===== src/rtl/flash_reader.sv =====
// SPI serial-flash read responder: turns a bus read into one READ (0x03) transaction and returns a little-endian 32-bit word.
// Optional single-entry read cache is enabled with `define FLASH_CACHE_EN.
module flash_reader #(
    parameter int CLK_DIV = 1
) (
    input  logic        clk,
    input  logic        reset_n,
    input  logic [31:0] address_in,
    input  logic        sel_in,
    input  logic        read_in,
    output logic [31:0] read_value_out,
    input  logic [3:0]  write_mask_in,
    input  logic [31:0] write_value_in,
    output logic        ready_out,
    output logic        flash_clk,
    output logic        flash_csn,
    output logic        flash_io0_out,
    output logic        flash_io0_en,
    input  logic        flash_io1_in,
    output logic        flash_io1_out,
    output logic        flash_io1_en
);

    localparam int DIV_W = (CLK_DIV > 1) ? $clog2(CLK_DIV) : 1;
    localparam logic [DIV_W-1:0] DIV_LAST = DIV_W'(CLK_DIV - 1);
    localparam logic [7:0] CMD_READ = 8'h03;

    typedef enum logic [1:0] {
        IDLE  = 2'd0,
        SHIFT = 2'd1,
        DONE  = 2'd2
    } state_t;

    state_t           state_r, state_s;
    logic [63:0]      shift_r, shift_s;
    logic [31:0]      rx_r, rx_s;
    logic [31:0]      data_r, data_s;
    logic [DIV_W-1:0] div_r, div_s;
    logic [5:0]       bit_r, bit_s;
    logic             sclk_r, sclk_s;
    logic             csn_r, csn_s;
    logic             io0_en_r, io0_en_s;
    logic             ready_r, ready_s;
    logic             read_req_s;
    logic             write_ack_s;
    logic             start_s;
    logic             fill_s;
    logic             cache_hit_s;
    logic             unused_s;

    // Flash bytes arrive b0 first; the bus word is {b3,b2,b1,b0}.
    function automatic logic [31:0] byte_swap(input logic [31:0] rx);
        byte_swap = {rx[7:0], rx[15:8], rx[23:16], rx[31:24]};
    endfunction

`ifdef FLASH_CACHE_EN
    logic        cache_valid_r;
    logic [21:0] cache_tag_r;
    logic [31:0] cache_data_r;
    logic [21:0] pend_tag_r;

    // Cache entry: tag captured at transaction start, filled when the word completes.
    always_ff @(posedge clk or negedge reset_n) begin
        if (!reset_n) begin
            cache_valid_r <= 1'b0;
            cache_tag_r   <= 22'd0;
            cache_data_r  <= 32'd0;
            pend_tag_r    <= 22'd0;
        end else begin
            if (start_s) begin
                pend_tag_r <= address_in[23:2];
            end
            if (fill_s) begin
                cache_valid_r <= 1'b1;
                cache_tag_r   <= pend_tag_r;
                cache_data_r  <= data_s;
            end
        end
    end
`endif

    assign read_req_s  = sel_in && read_in;
    assign write_ack_s = (state_r == IDLE) && sel_in && !read_in && (write_mask_in != 4'b0000);

    // Next-state and next-register values for the transaction sequencer.
    always_comb begin
        state_s     = state_r;
        shift_s     = shift_r;
        rx_s        = rx_r;
        data_s      = data_r;
        div_s       = div_r;
        bit_s       = bit_r;
        sclk_s      = sclk_r;
        csn_s       = csn_r;
        io0_en_s    = io0_en_r;
        ready_s     = 1'b0;
        start_s     = 1'b0;
        fill_s      = 1'b0;
        cache_hit_s = 1'b0;
`ifdef FLASH_CACHE_EN
        cache_hit_s = cache_valid_r && (cache_tag_r == address_in[23:2]);
`endif
        case (state_r)
            IDLE: begin
                if (read_req_s && cache_hit_s) begin
`ifdef FLASH_CACHE_EN
                    data_s  = cache_data_r;
`endif
                    state_s = DONE;
                    ready_s = 1'b1;
                end else if (read_req_s) begin
                    start_s  = 1'b1;
                    state_s  = SHIFT;
                    shift_s  = {CMD_READ, address_in[23:2], 2'b00, 32'h0000_0000};
                    rx_s     = 32'h0000_0000;
                    div_s    = '0;
                    bit_s    = 6'd0;
                    sclk_s   = 1'b0;
                    csn_s    = 1'b0;
                    io0_en_s = 1'b1;
                end else begin
                    state_s = IDLE;
                end
            end
            SHIFT: begin
                if (div_r != DIV_LAST) begin
                    div_s = div_r + DIV_W'(1);
                end else if (!sclk_r) begin
                    div_s  = '0;
                    sclk_s = 1'b1;
                    rx_s   = {rx_r[30:0], flash_io1_in};
                end else if (bit_r == 6'd63) begin
                    div_s    = '0;
                    sclk_s   = 1'b0;
                    state_s  = DONE;
                    csn_s    = 1'b1;
                    io0_en_s = 1'b0;
                    ready_s  = 1'b1;
                    data_s   = byte_swap(rx_r);
                    fill_s   = 1'b1;
                end else begin
                    div_s   = '0;
                    sclk_s  = 1'b0;
                    bit_s   = bit_r + 6'd1;
                    shift_s = {shift_r[62:0], 1'b0};
                    // Command and address occupy the first 32 bits; MOSI is released after them.
                    if (bit_r == 6'd31) begin
                        io0_en_s = 1'b0;
                    end else begin
                        io0_en_s = io0_en_r;
                    end
                end
            end
            DONE: begin
                state_s = IDLE;
            end
            default: begin
                state_s  = IDLE;
                csn_s    = 1'b1;
                sclk_s   = 1'b0;
                io0_en_s = 1'b0;
            end
        endcase
    end

    // Sequencer state register; reset parks the SPI lines with csn high and clock low.
    always_ff @(posedge clk or negedge reset_n) begin
        if (!reset_n) begin
            state_r  <= IDLE;
            shift_r  <= 64'd0;
            rx_r     <= 32'd0;
            data_r   <= 32'd0;
            div_r    <= '0;
            bit_r    <= 6'd0;
            sclk_r   <= 1'b0;
            csn_r    <= 1'b1;
            io0_en_r <= 1'b0;
            ready_r  <= 1'b0;
        end else begin
            state_r  <= state_s;
            shift_r  <= shift_s;
            rx_r     <= rx_s;
            data_r   <= data_s;
            div_r    <= div_s;
            bit_r    <= bit_s;
            sclk_r   <= sclk_s;
            csn_r    <= csn_s;
            io0_en_r <= io0_en_s;
            ready_r  <= ready_s;
        end
    end

    // Writes are acknowledged immediately so the CPU never stalls on this block.
    assign ready_out      = ready_r | write_ack_s;
    assign read_value_out = (sel_in && ready_r) ? data_r : 32'h0000_0000;
    assign flash_clk      = sclk_r;
    assign flash_csn      = csn_r;
    assign flash_io0_out  = shift_r[63];
    assign flash_io0_en   = io0_en_r;
    assign flash_io1_out  = 1'b0;
    assign flash_io1_en   = 1'b0;
    assign unused_s       = &{1'b0, write_value_in, address_in[31:24], address_in[1:0]};

endmodule


===== config.mk =====
export PLATFORM = asap7
export DESIGN_NAME = flash_reader
export DESIGN_NICKNAME = d
export VERILOG_FILES = /design/src/rtl/flash_reader.sv
export SDC_FILE = /design/constraint.sdc
export NUM_CORES = 1
export LEC_CHECK = 0
export ABC_AREA = 1
export BUFFER_PORTS_ARGS = -buffer_cell BUFx2_ASAP7_75t_R
export CORE_UTILIZATION = 57
export CORNER = WC
export CTS_CLUSTER_DIAMETER = 30
export DETAILED_ROUTE_END_ITERATION = 10
export PLACE_DENSITY = 0.83
export SYNTH_ARGS = -nofsm -noshare
export SYNTH_HDL_FRONTEND = slang
export SYNTH_SLANG_ARGS = --single-unit

===== constraint.sdc =====
# times in ps, capacitances in fF
create_clock -name clk -period 470 [get_ports clk]
set_input_delay 94 -clock clk [delete_from_list [all_inputs] [get_ports clk]]
set_output_delay 94 -clock clk [all_outputs]
set_load 2 [all_outputs]

==> impl_metrics.json, run 1 <==
{
  "status": "completed",
  "cp-end-kind": "output pin",
  "cts_sinks": 106,
  "dp_hpwl_um": 962,
  "diodes": 0,
  "syn-mean-instance-area_um2": 0.134,
  "grt.overflow.total": 0,
  "rsz0062_at_grt": "false",
  "final_common_cell": "INVx1",
  "via_count": 5579,
  "place_area_um2": 92.8,
  "antenna_left": 0,
  "drc": 0,
  "seq_area_frac_synth_pct": 48.8,
  "row_count": 44,
  "grt_start_max_net_pins": 49,
  "ys.warnings.count": 1,
  "core-area_um2": 142,
  "die_h_um": 14.0,
  "cp_num_buf_inv": 1,
  "power.density_nw_per_um2": 2870,
  "synth.cell_area_um2": 82.4,
  "ys_seq_elements": 106,
  "synth.top_cell.area_share_pct": 48.8,
  "clk_pin_slew_ps": 43,
  "wl_um": 1430,
  "max_clock_freq_mhz": 2230,
  "rrSetupSlack_ps": 27,
  "h-tree-depth": 3,
  "pin_count": 112,
  "track_usage_pct": 9.19,
  "ir_drop_mv": 1.36,
  "num-nets-final": 851,
  "cap_violations": 0,
  "max_slew_margin_pct": 24.8,
  "hold_class": "in -> reg",
  "grt_pass1_vias": 5310,
  "hold_viol": 0,
  "numCtsBuffers": 9,
  "wl_m2_um": 506,
  "finalMaxSlewViolations": 0,
  "die_w_um": 14.0,
  "cpPeakStageDelay_ps": 118,
  "tightest_slew_ps": 241,
  "place_congestion": 0.517,
  "clock_latency_ps": 97,
  "cts_tree": "built",
  "drt-initial-drc-count": 197,
  "drive_above_1_share_pct": 16.2,
  "ctsHoldBuffers": 0,
  "yosys-top-cells-area": "DFFASRHQNx1 49%, AO21x1 9.3%, NAND2x1 6.9%",
  "cp_max_fo": 4,
  "timing.final.crit_share_pct": 95.3,
  "layout_common_cells": "107 x INVx1, 106 x DFFASRHQNx1, 106 x TIEHIx1",
  "route.m3.wl_um": 737,
  "floorplan.initialDensity_pct": 57.8,
  "routed_via_density": 6.41,
  "timing.setup.tns_ps": 0,
  "start_kind": "flip-flop",
  "cp.arrival_ps": 354,
  "root_buffer": "BUFx4",
  "leakage_uw": 1.03,
  "grt_pass1_wl_um": 2380,
  "critPathSlowestCell": "DFFASRHQNx1",
  "post_drt_wl_per_cell_um": 1.64,
  "finalSetupViolCount": 0,
  "portBuffers": 67,
  "path_class": "reg -> out",
  "cp_top_family": "flip-flops",
  "design_area_um2": 95.1,
  "die_area_um2": 197,
  "pwr-share-clk_pct": 44.5,
  "p_int_uw": 192,
  "period_minus_slack_ps": 448,
  "dr.pass1.iters": 3,
  "yosysTopAreaCell": "DFFASRHQNx1",
  "wl_m4_um": 140,
  "area_growth_pct": 15.5,
  "power_frac_seq_pct": 48.2,
  "required_ps": 376,
  "syn_inst": 617,
  "path_cells": "AND2x2, AND3x1, AO21x1, BUFx2",
  "cts_buffer_depth": 2,
  "fin_skew_ps": 6.45,
  "swShare_pct": 29.4,
  "p_switching_uw": 80.4,
  "comb_power_share_pct": 7.3,
  "synth_cell_type_count": 23
}
## layer usage
metal / track usage [%] / share of wire, %
M7: 0 / 0
M6: 0 / 0
M5: 2.99 / 2.9
M4: 2.42 / 9.8
M3: 19.2 / 52
M2: 20.3 / 35
## synthesized netlist by cell type
library cell and count:
NAND2x2 11, NOR2x2 2, DFFASRHQNx1 106, INVx3 1
TIELOx1 1, AO21x1 88, OR4x1 1, NAND2x1 65
INVx2 2, AOI21x1 6, BUFx6f 3, INVx1 108
NOR3x1 2, TIEHIx1 1, AND3x1 60, BUFx3 3
NOR2x1 42, NAND3x1 1, BUFx2 39, AND4x1 32
OAI21x1 38, OA21x2 2, AND2x2 3
## state kept, by name, indices dropped and copies added (netlist names)
name,cells
bit_r,6
flash_io0_en,1
shift_r,30
flash_csn,1
state_r,2
data_r,32
rx_r,32
flash_clk,1
ready_r,1
## final timing paths
| path | cells past startpoint | from | end |
|---|---|---|---|
| max | 4 | state_r[1] | ready_out |
| min | 3 | address_in[2] | shift_r[34] |
| max reg2reg | 8 | state_r[1] | data_r[30] |
| min reg2reg | 1 | shift_r[34] | shift_r[34] |
| max in group asynchronous | 2 | reset_n | rx_r[24] |
| min in group asynchronous | 1 | reset_n | data_r[9] |
## cell families (layout without fill, tap and decap cells)
family	count (synthesis)	count (layout)	synth area share [%]
and+or+nand+nor	219	219	25.0
buffers and inverters	156	216	10.3
AOI/OAI and AO/OA	134	134	15.8
DFF	106	106	48.8
other	2	108	0.106
## repair_timing
action	4_1_cts	5_1_grt
pin swaps	0	0
endpoints found under the setup margin	1	63
gates cloned	0	0
gates resized for setup	0	11
setup buffers	1	1
## worst reg2reg max path, stage delays in order, from the launching register on
cell,delay [ps]
DFFASRHQNx1,118
INVx2,32
NOR2x2,26
BUFx3,44
NAND2x1,33
NOR2x1,34
BUFx12,62
NOR2x1,40
AO21x1,28
## power groups by stage
stage	logic (uW)	registers (uW)	clock network, uW
2_1_floorplan	10.9	136	0
3_3_place_gp	19.2	136	0
3_5_place_dp	19.5	136	0
4_1_cts	19.6	132	123
5_1_grt	21.3	132	130
6_report	19.9	132	122
## per-stage QoR
step / instances / hold WS, ps / setup WS, ps / utilization, % / power [uW]
2_1_floorplan: 723 / 51.2 / 18.3 / - / 147
3_3_place_gp: 853 / 84.7 / 20.7 / 65.2 / 155
3_5_place_dp: 853 / 85.8 / 10.5 / 65.2 / 156
4_1_cts: 870 / 21.7 / 0.866 / 66.6 / 274
5_1_grt: 871 / 16.5 / 5.45 / 66.8 / 283
6_report: 871 / 23.7 / 22.1 / 66.8 / 273
## final cells by class
class | instances | area, um2
fillers | 711 | 47.3
flip-flops and latches | 106 | 40.2
multi-input cells | 353 | 33.7
repair buffers | 89 | 7.16
inverters | 111 | 4.93
tie cells | 108 | 4.72
well taps | 88 | 2.57
clock buffers | 14 | 1.75
clock inverters | 2 | 0.190
Power figures use the tool's default switching activity.
==> inputs of run 2 (changes only) <==
GPL_TIMING_DRIVEN = 0   (was default)
==> run 2 against run 1 <==
  * Routed wire length up 2.1%
  * Die area unchanged
  * Sequential power about the same
  * Critical endpoint is now read_value_out[19]
  * Largest cell class unchanged
==> impl_metrics.json, run 2 (same netlist as run 1, synthesis figures left out) <==
{
  "drive_above_1_share_pct": 19.2,
  "timing.setup.tns_ps": 0,
  "path_class": "reg -> out",
  "cap_violations": 0,
  "numCtsBuffers": 9,
  "cp-end-kind": "output pin",
  "cp.arrival_ps": 361,
  "die_w_um": 14.0,
  "place_congestion": 0.556,
  "routed_via_density": 6.33,
  "holdWs_ps": 21.5,
  "post_drt_wl_per_cell_um": 1.62,
  "cts_sinks": 106,
  "drt-initial-drc-count": 137,
  "required_ps": 376,
  "top_layer_used": "M5",
  "clk_pin_slew_ps": 41,
  "cpPeakStageDelay_ps": 91,
  "path_cells": "INVx1, BUFx3, AND3x1, BUFx2",
  "grt_pass1_vias": 5508,
  "portBuffers": 67,
  "utilization_pct": 68.5,
  "max_clock_freq_mhz": 2200,
  "cts_buffer_depth": 2,
  "drc": 0,
  "route.m3.wl_um": 758,
  "wl_um": 1460,
  "critPathSlowestCell": "DFFASRHQNx1",
  "leakage_uw": 1.09,
  "diodes": 0,
  "cp_top_family": "buffers and inverters",
  "dr.pass1.iters": 4,
  "start_kind": "flip-flop",
  "dp_hpwl_um": 1110,
  "wl_m4_um": 161,
  "max_slew_margin_pct": 65.0,
  "rrSetupSlack_ps": 24,
  "layout_common_cells": "108 x INVx1, 108 x BUFx2, 106 x DFFASRHQNx1, 106 x TIEHIx1, 88 x AO21x1",
  "nFillCells": 753,
  "multi_input_area_um2": 33.7,
  "grt_start_max_net_pins": 41,
  "finalNonFillerCells": 901,
  "power.density_nw_per_um2": 2760,
  "wl_m2_um": 497,
  "row_count": 44,
  "timing.final.crit_share_pct": 96.8,
  "core-area_um2": 142,
  "rsz0062_at_grt": "true",
  "status": "completed",
  "pin_count": 112,
  "die_area_um2": 197,
  "reg_top3": "data_r x32, rx_r x32, shift_r x30",
  "num-nets-final": 882,
  "track_usage_pct": 9.63,
  "grt_pass1_wl_um": 2480,
  "area.sequential_um2": 40.2,
  "area_growth_pct": 18.4,
  "grt.overflow.total": 0,
  "cts_tree": "built",
  "root_buffer": "BUFx4",
  "antenna_left": 0,
  "dp.cells": 880,
  "power_uw": 269,
  "fin_skew_ps": 6.65,
  "h-tree-depth": 3,
  "cp_num_buf_inv": 3,
  "finalSetupViolCount": 0,
  "die_h_um": 14.0,
  "tightest_slew_ps": 112,
  "period_minus_slack_ps": 455,
  "cp_max_fo": 10,
  "finalMaxSlewViolations": 0,
  "floorplan.initialDensity_pct": 57.8,
  "hold_viol": 0,
  "hold_class": "in -> async",
  "ir_drop_mv": 1.23,
  "via_count": 5701,
  "clock_latency_ps": 96
}
[run 2: metrics by stage]
| stage | setup WS (ps) | cell area (um2) |
|---|---|---|
| 2_1_floorplan | 18.3 | 87.0 |
| 3_3_place_gp | -49.9 | 94.5 |
| 3_5_place_dp | -34.7 | 95.1 |
| 4_1_cts | 2.32 | 97.3 |
| 5_1_grt | -0.651 | 97.5 |
| 6_report | 15.2 | 97.5 |
[run 2: worst paths after layout]
path | from | to | depth (start not counted)
max | ready_r | read_value_out[19] | 4
min | reset_n | data_r[8] | 2
max reg2reg | state_r[1] | data_r[18] | 8
min reg2reg | flash_csn | flash_csn | 1
max in group asynchronous | reset_n | flash_csn | 3
min in group clk | address_in[2] | shift_r[34] | 3
[run 2: metal layers]
layer,vias to the layer above,GRT usage [%]
M7,-,0
M6,0,0
M5,0,2.84
M4,40,2.74
M3,358,20.4
M2,3069,21.0
M1,2234,-
[run 2: area by class of cell]
| cell class | count | share of cell area, % |
|---|---|---|
| Sequential cell | 106 | 41.2 |
| Multi-Input combinational cell | 353 | 34.5 |
| Timing Repair Buffer | 75 | 6.24 |
| Inverter | 111 | 5.04 |
| Tie cell | 108 | 4.85 |
| Buffer | 45 | 3.68 |
| Tap cell | 88 | 2.63 |
| Clock buffer | 14 | 1.76 |
| Clock inverter | 1 | 0.0748 |
[run 2: repair_timing]
action	4_1_cts	5_1_grt
hold endpoints to repair	5	0
resized for setup	0	3
hold buffers	1	0
endpoints found under the setup margin	42	29
setup buffers	3	2
[run 2: report_power, final]
group | switching [uW] | leakage, uW | internal, uW
registers | 0.687 | 0.217 | 131
clock network | 62.9 | 0.0310 | 53.1
logic | 14.1 | 0.839 | 6.32
total | 77.8 | 1.09 | 190
==> inputs of run 3 (changes only) <==
CORE_UTILIZATION = 52   (was 57)
PLACE_DENSITY = 0.8   (was 0.83)
clock period = 400 ps   (was 470 ps; I/O delays follow)
==> run 3 against run 2 <==
  * The run now ends with setup timing unresolved
  * Sequential power up 17%
  * Total power up 20%
  * Highest routed layer unchanged
  * Critical path type is now reg -> reg
  * Routed wire length up 17%
  * Largest power group unchanged
==> impl_metrics.json, run 3 (same netlist as run 1, synthesis figures left out) <==
{
  "status": "finished with violations",
  "failed_checks": "setup timing",
  "grt_pass1_vias": 5523,
  "rrSetupSlack_ps": -29,
  "path_common_cell": "BUFx6f",
  "grt_pass1_wl_um": 2530,
  "wl_m2_um": 580,
  "worstHoldEndpoint": "shift_r[34]",
  "hold_class": "in -> reg",
  "r2r-start": "state_r[1]",
  "cp-end-kind": "flip-flop",
  "drive_above_1_share_pct": 29.0,
  "start_kind": "flip-flop",
  "holdWs_ps": 8.06,
  "utilization_pct": 69.3,
  "track_usage_pct": 9.08,
  "portBuffers": 67,
  "reg_top3": "data_r x32, rx_r x32, shift_r x30",
  "cp.arrival_ps": 500,
  "route.m3.wl_um": 921,
  "hold_viol": 0,
  "place_area_um2": 95.6,
  "path_class": "reg -> reg",
  "cpPeakStageDelay_ps": 101,
  "die_w_um": 14.6,
  "h-tree-depth": 3,
  "cts_tree": "built",
  "num-nets-final": 931,
  "r2r_cells": 11,
  "diodes": 0,
  "die_area_um2": 213,
  "rsz0062_at_grt": "true",
  "grt.overflow.total": 0,
  "cp_max_fo": 7,
  "timing.final.ws_setup_ps": -28.8,
  "grt_start_max_net_pins": 49,
  "cap_violations": 0,
  "antenna_left": 0,
  "via_count": 6074,
  "numCtsBuffers": 9,
  "pin_count": 112,
  "clk_pin_slew_ps": 46,
  "core-area_um2": 156,
  "cp_num_buf_inv": 6,
  "wl_um": 1700,
  "clock_latency_ps": 99,
  "cts_buffer_depth": 2,
  "leakage_uw": 1.46,
  "routed_via_density": 6.36,
  "cts_sinks": 106,
  "floorplan.initialDensity_pct": 52.9,
  "row_count": 46,
  "post_drt_wl_per_cell_um": 1.78,
  "max_slew_margin_pct": 69.8,
  "max_clock_freq_mhz": 2330,
  "ir_drop_mv": 1.41,
  "place_congestion": 0.521,
  "dp_hpwl_um": 1130,
  "timing.setup.tns_ps": -1041,
  "timing.final.crit_share_pct": 107,
  "design_area_um2": 108,
  "power.density_nw_per_um2": 2990,
  "drt-initial-drc-count": 134,
  "whs_path_depth": 3,
  "drc": 0,
  "wl_m4_um": 165,
  "finalMaxSlewViolations": 0,
  "worstHoldStart": "address_in[2]",
  "period_minus_slack_ps": 429,
  "critPathSlowestCell": "DFFASRHQNx1",
  "layout_common_cells": "106 x DFFASRHQNx1, 106 x TIEHIx1, 104 x INVx1",
  "cp_top_family": "buffers and inverters",
  "finalSetupViolCount": 79,
  "required_ps": 471,
  "fin_skew_ps": 7.80,
  "dr.pass1.iters": 4,
  "die_h_um": 14.6,
  "area_growth_pct": 30.8,
  "tightest_slew_ps": 96.6,
  "root_buffer": "BUFx4",
  "r2r_end": "data_r[3]",
  "path_cells": "BUFx3, INVx3, NOR2x2, BUFx6f, NAND2x2, NOR2x2, BUFx6f, BUFx3, BUFx6f, NOR2x1, AO21x1"
}
[run 3: metal layers]
layer | track usage, % | vias up | share of wire, %
M5 | 2.42 | 0 | 2.1
M4 | 2.37 | 34 | 9.7
M7 | 0 | - | 0
M2 | 19.6 | 3333 | 34
M1 | - | 2333 | -
M6 | 0 | 0 | 0
M3 | 19.8 | 374 | 54
[run 3: through the flow]
stage | cells | total power [uW] | worst slack, ps
floorplan | 723 | 172 | -48.6
global placement | 882 | 182 | -107
detailed placement | 884 | 184 | -96.2
CTS | 917 | 322 | -27.5
global route | 955 | 332 | -39.8
finish | 955 | 322 | -28.8
[run 3: layout make-up]
| cell class | count | area [um2] |
|---|---|---|
| Timing Repair inverter | 1 | 0.0583 |
| Sequential cell | 106 | 40.2 |
| Timing Repair Buffer | 124 | 12.2 |
| Multi-Input combinational cell | 353 | 36.0 |
| Tap cell | 92 | 2.68 |
| Tie cell | 108 | 4.72 |
| Inverter | 111 | 5.00 |
| Clock buffer | 12 | 1.50 |
| Buffer | 44 | 5.06 |
| Clock inverter | 4 | 0.379 |
| Fill cell | 747 | 47.8 |
[run 3: worst max path at each step]
| stage | from | to | slack (ps) | cells past startpoint |
|---|---|---|---|---|
| 6_report | state_r[1] | data_r[3] | -29 | 11 |
| 5_1_grt | state_r[0] | ready_out | -40 | 4 |
| 4_1_cts | state_r[1] | ready_out | -27 | 4 |
| 3_5_place_dp | state_r[1] | shift_r[58] | -96 | 8 |
| 3_3_place_gp | reset_n | flash_csn | -107 | 1 |
| 2_1_floorplan | state_r[1] | bit_r[4] | -49 | 8 |
[run 3: worst min-delay path: cells and delay by family]
kind	cells	cell delay, ps
buffers and inverters	1	24
AO/OA/AOI/OAI	1	12
AND/OR/NAND/NOR	1	18
[run 3: timing repair]
action                                  CTS  global route
hold endpoints to repair                 18            18
pin swaps                                16             8
setup buffers                            17            26
endpoints found under the setup margin  130           115
gates cloned                              0            11
resized for setup                        62            95
hold buffers                              1             1
[run 3: power by group]
group | internal (uW) | total [uW] | leakage, uW | switching, uW
clock | 59.6 | 142 | 0.0330 | 82.3
sequential | 154 | 155 | 0.217 | 0.825
combinational | 7.83 | 25.8 | 1.21 | 16.8
total | 221 | 322 | 1.46 | 99.9
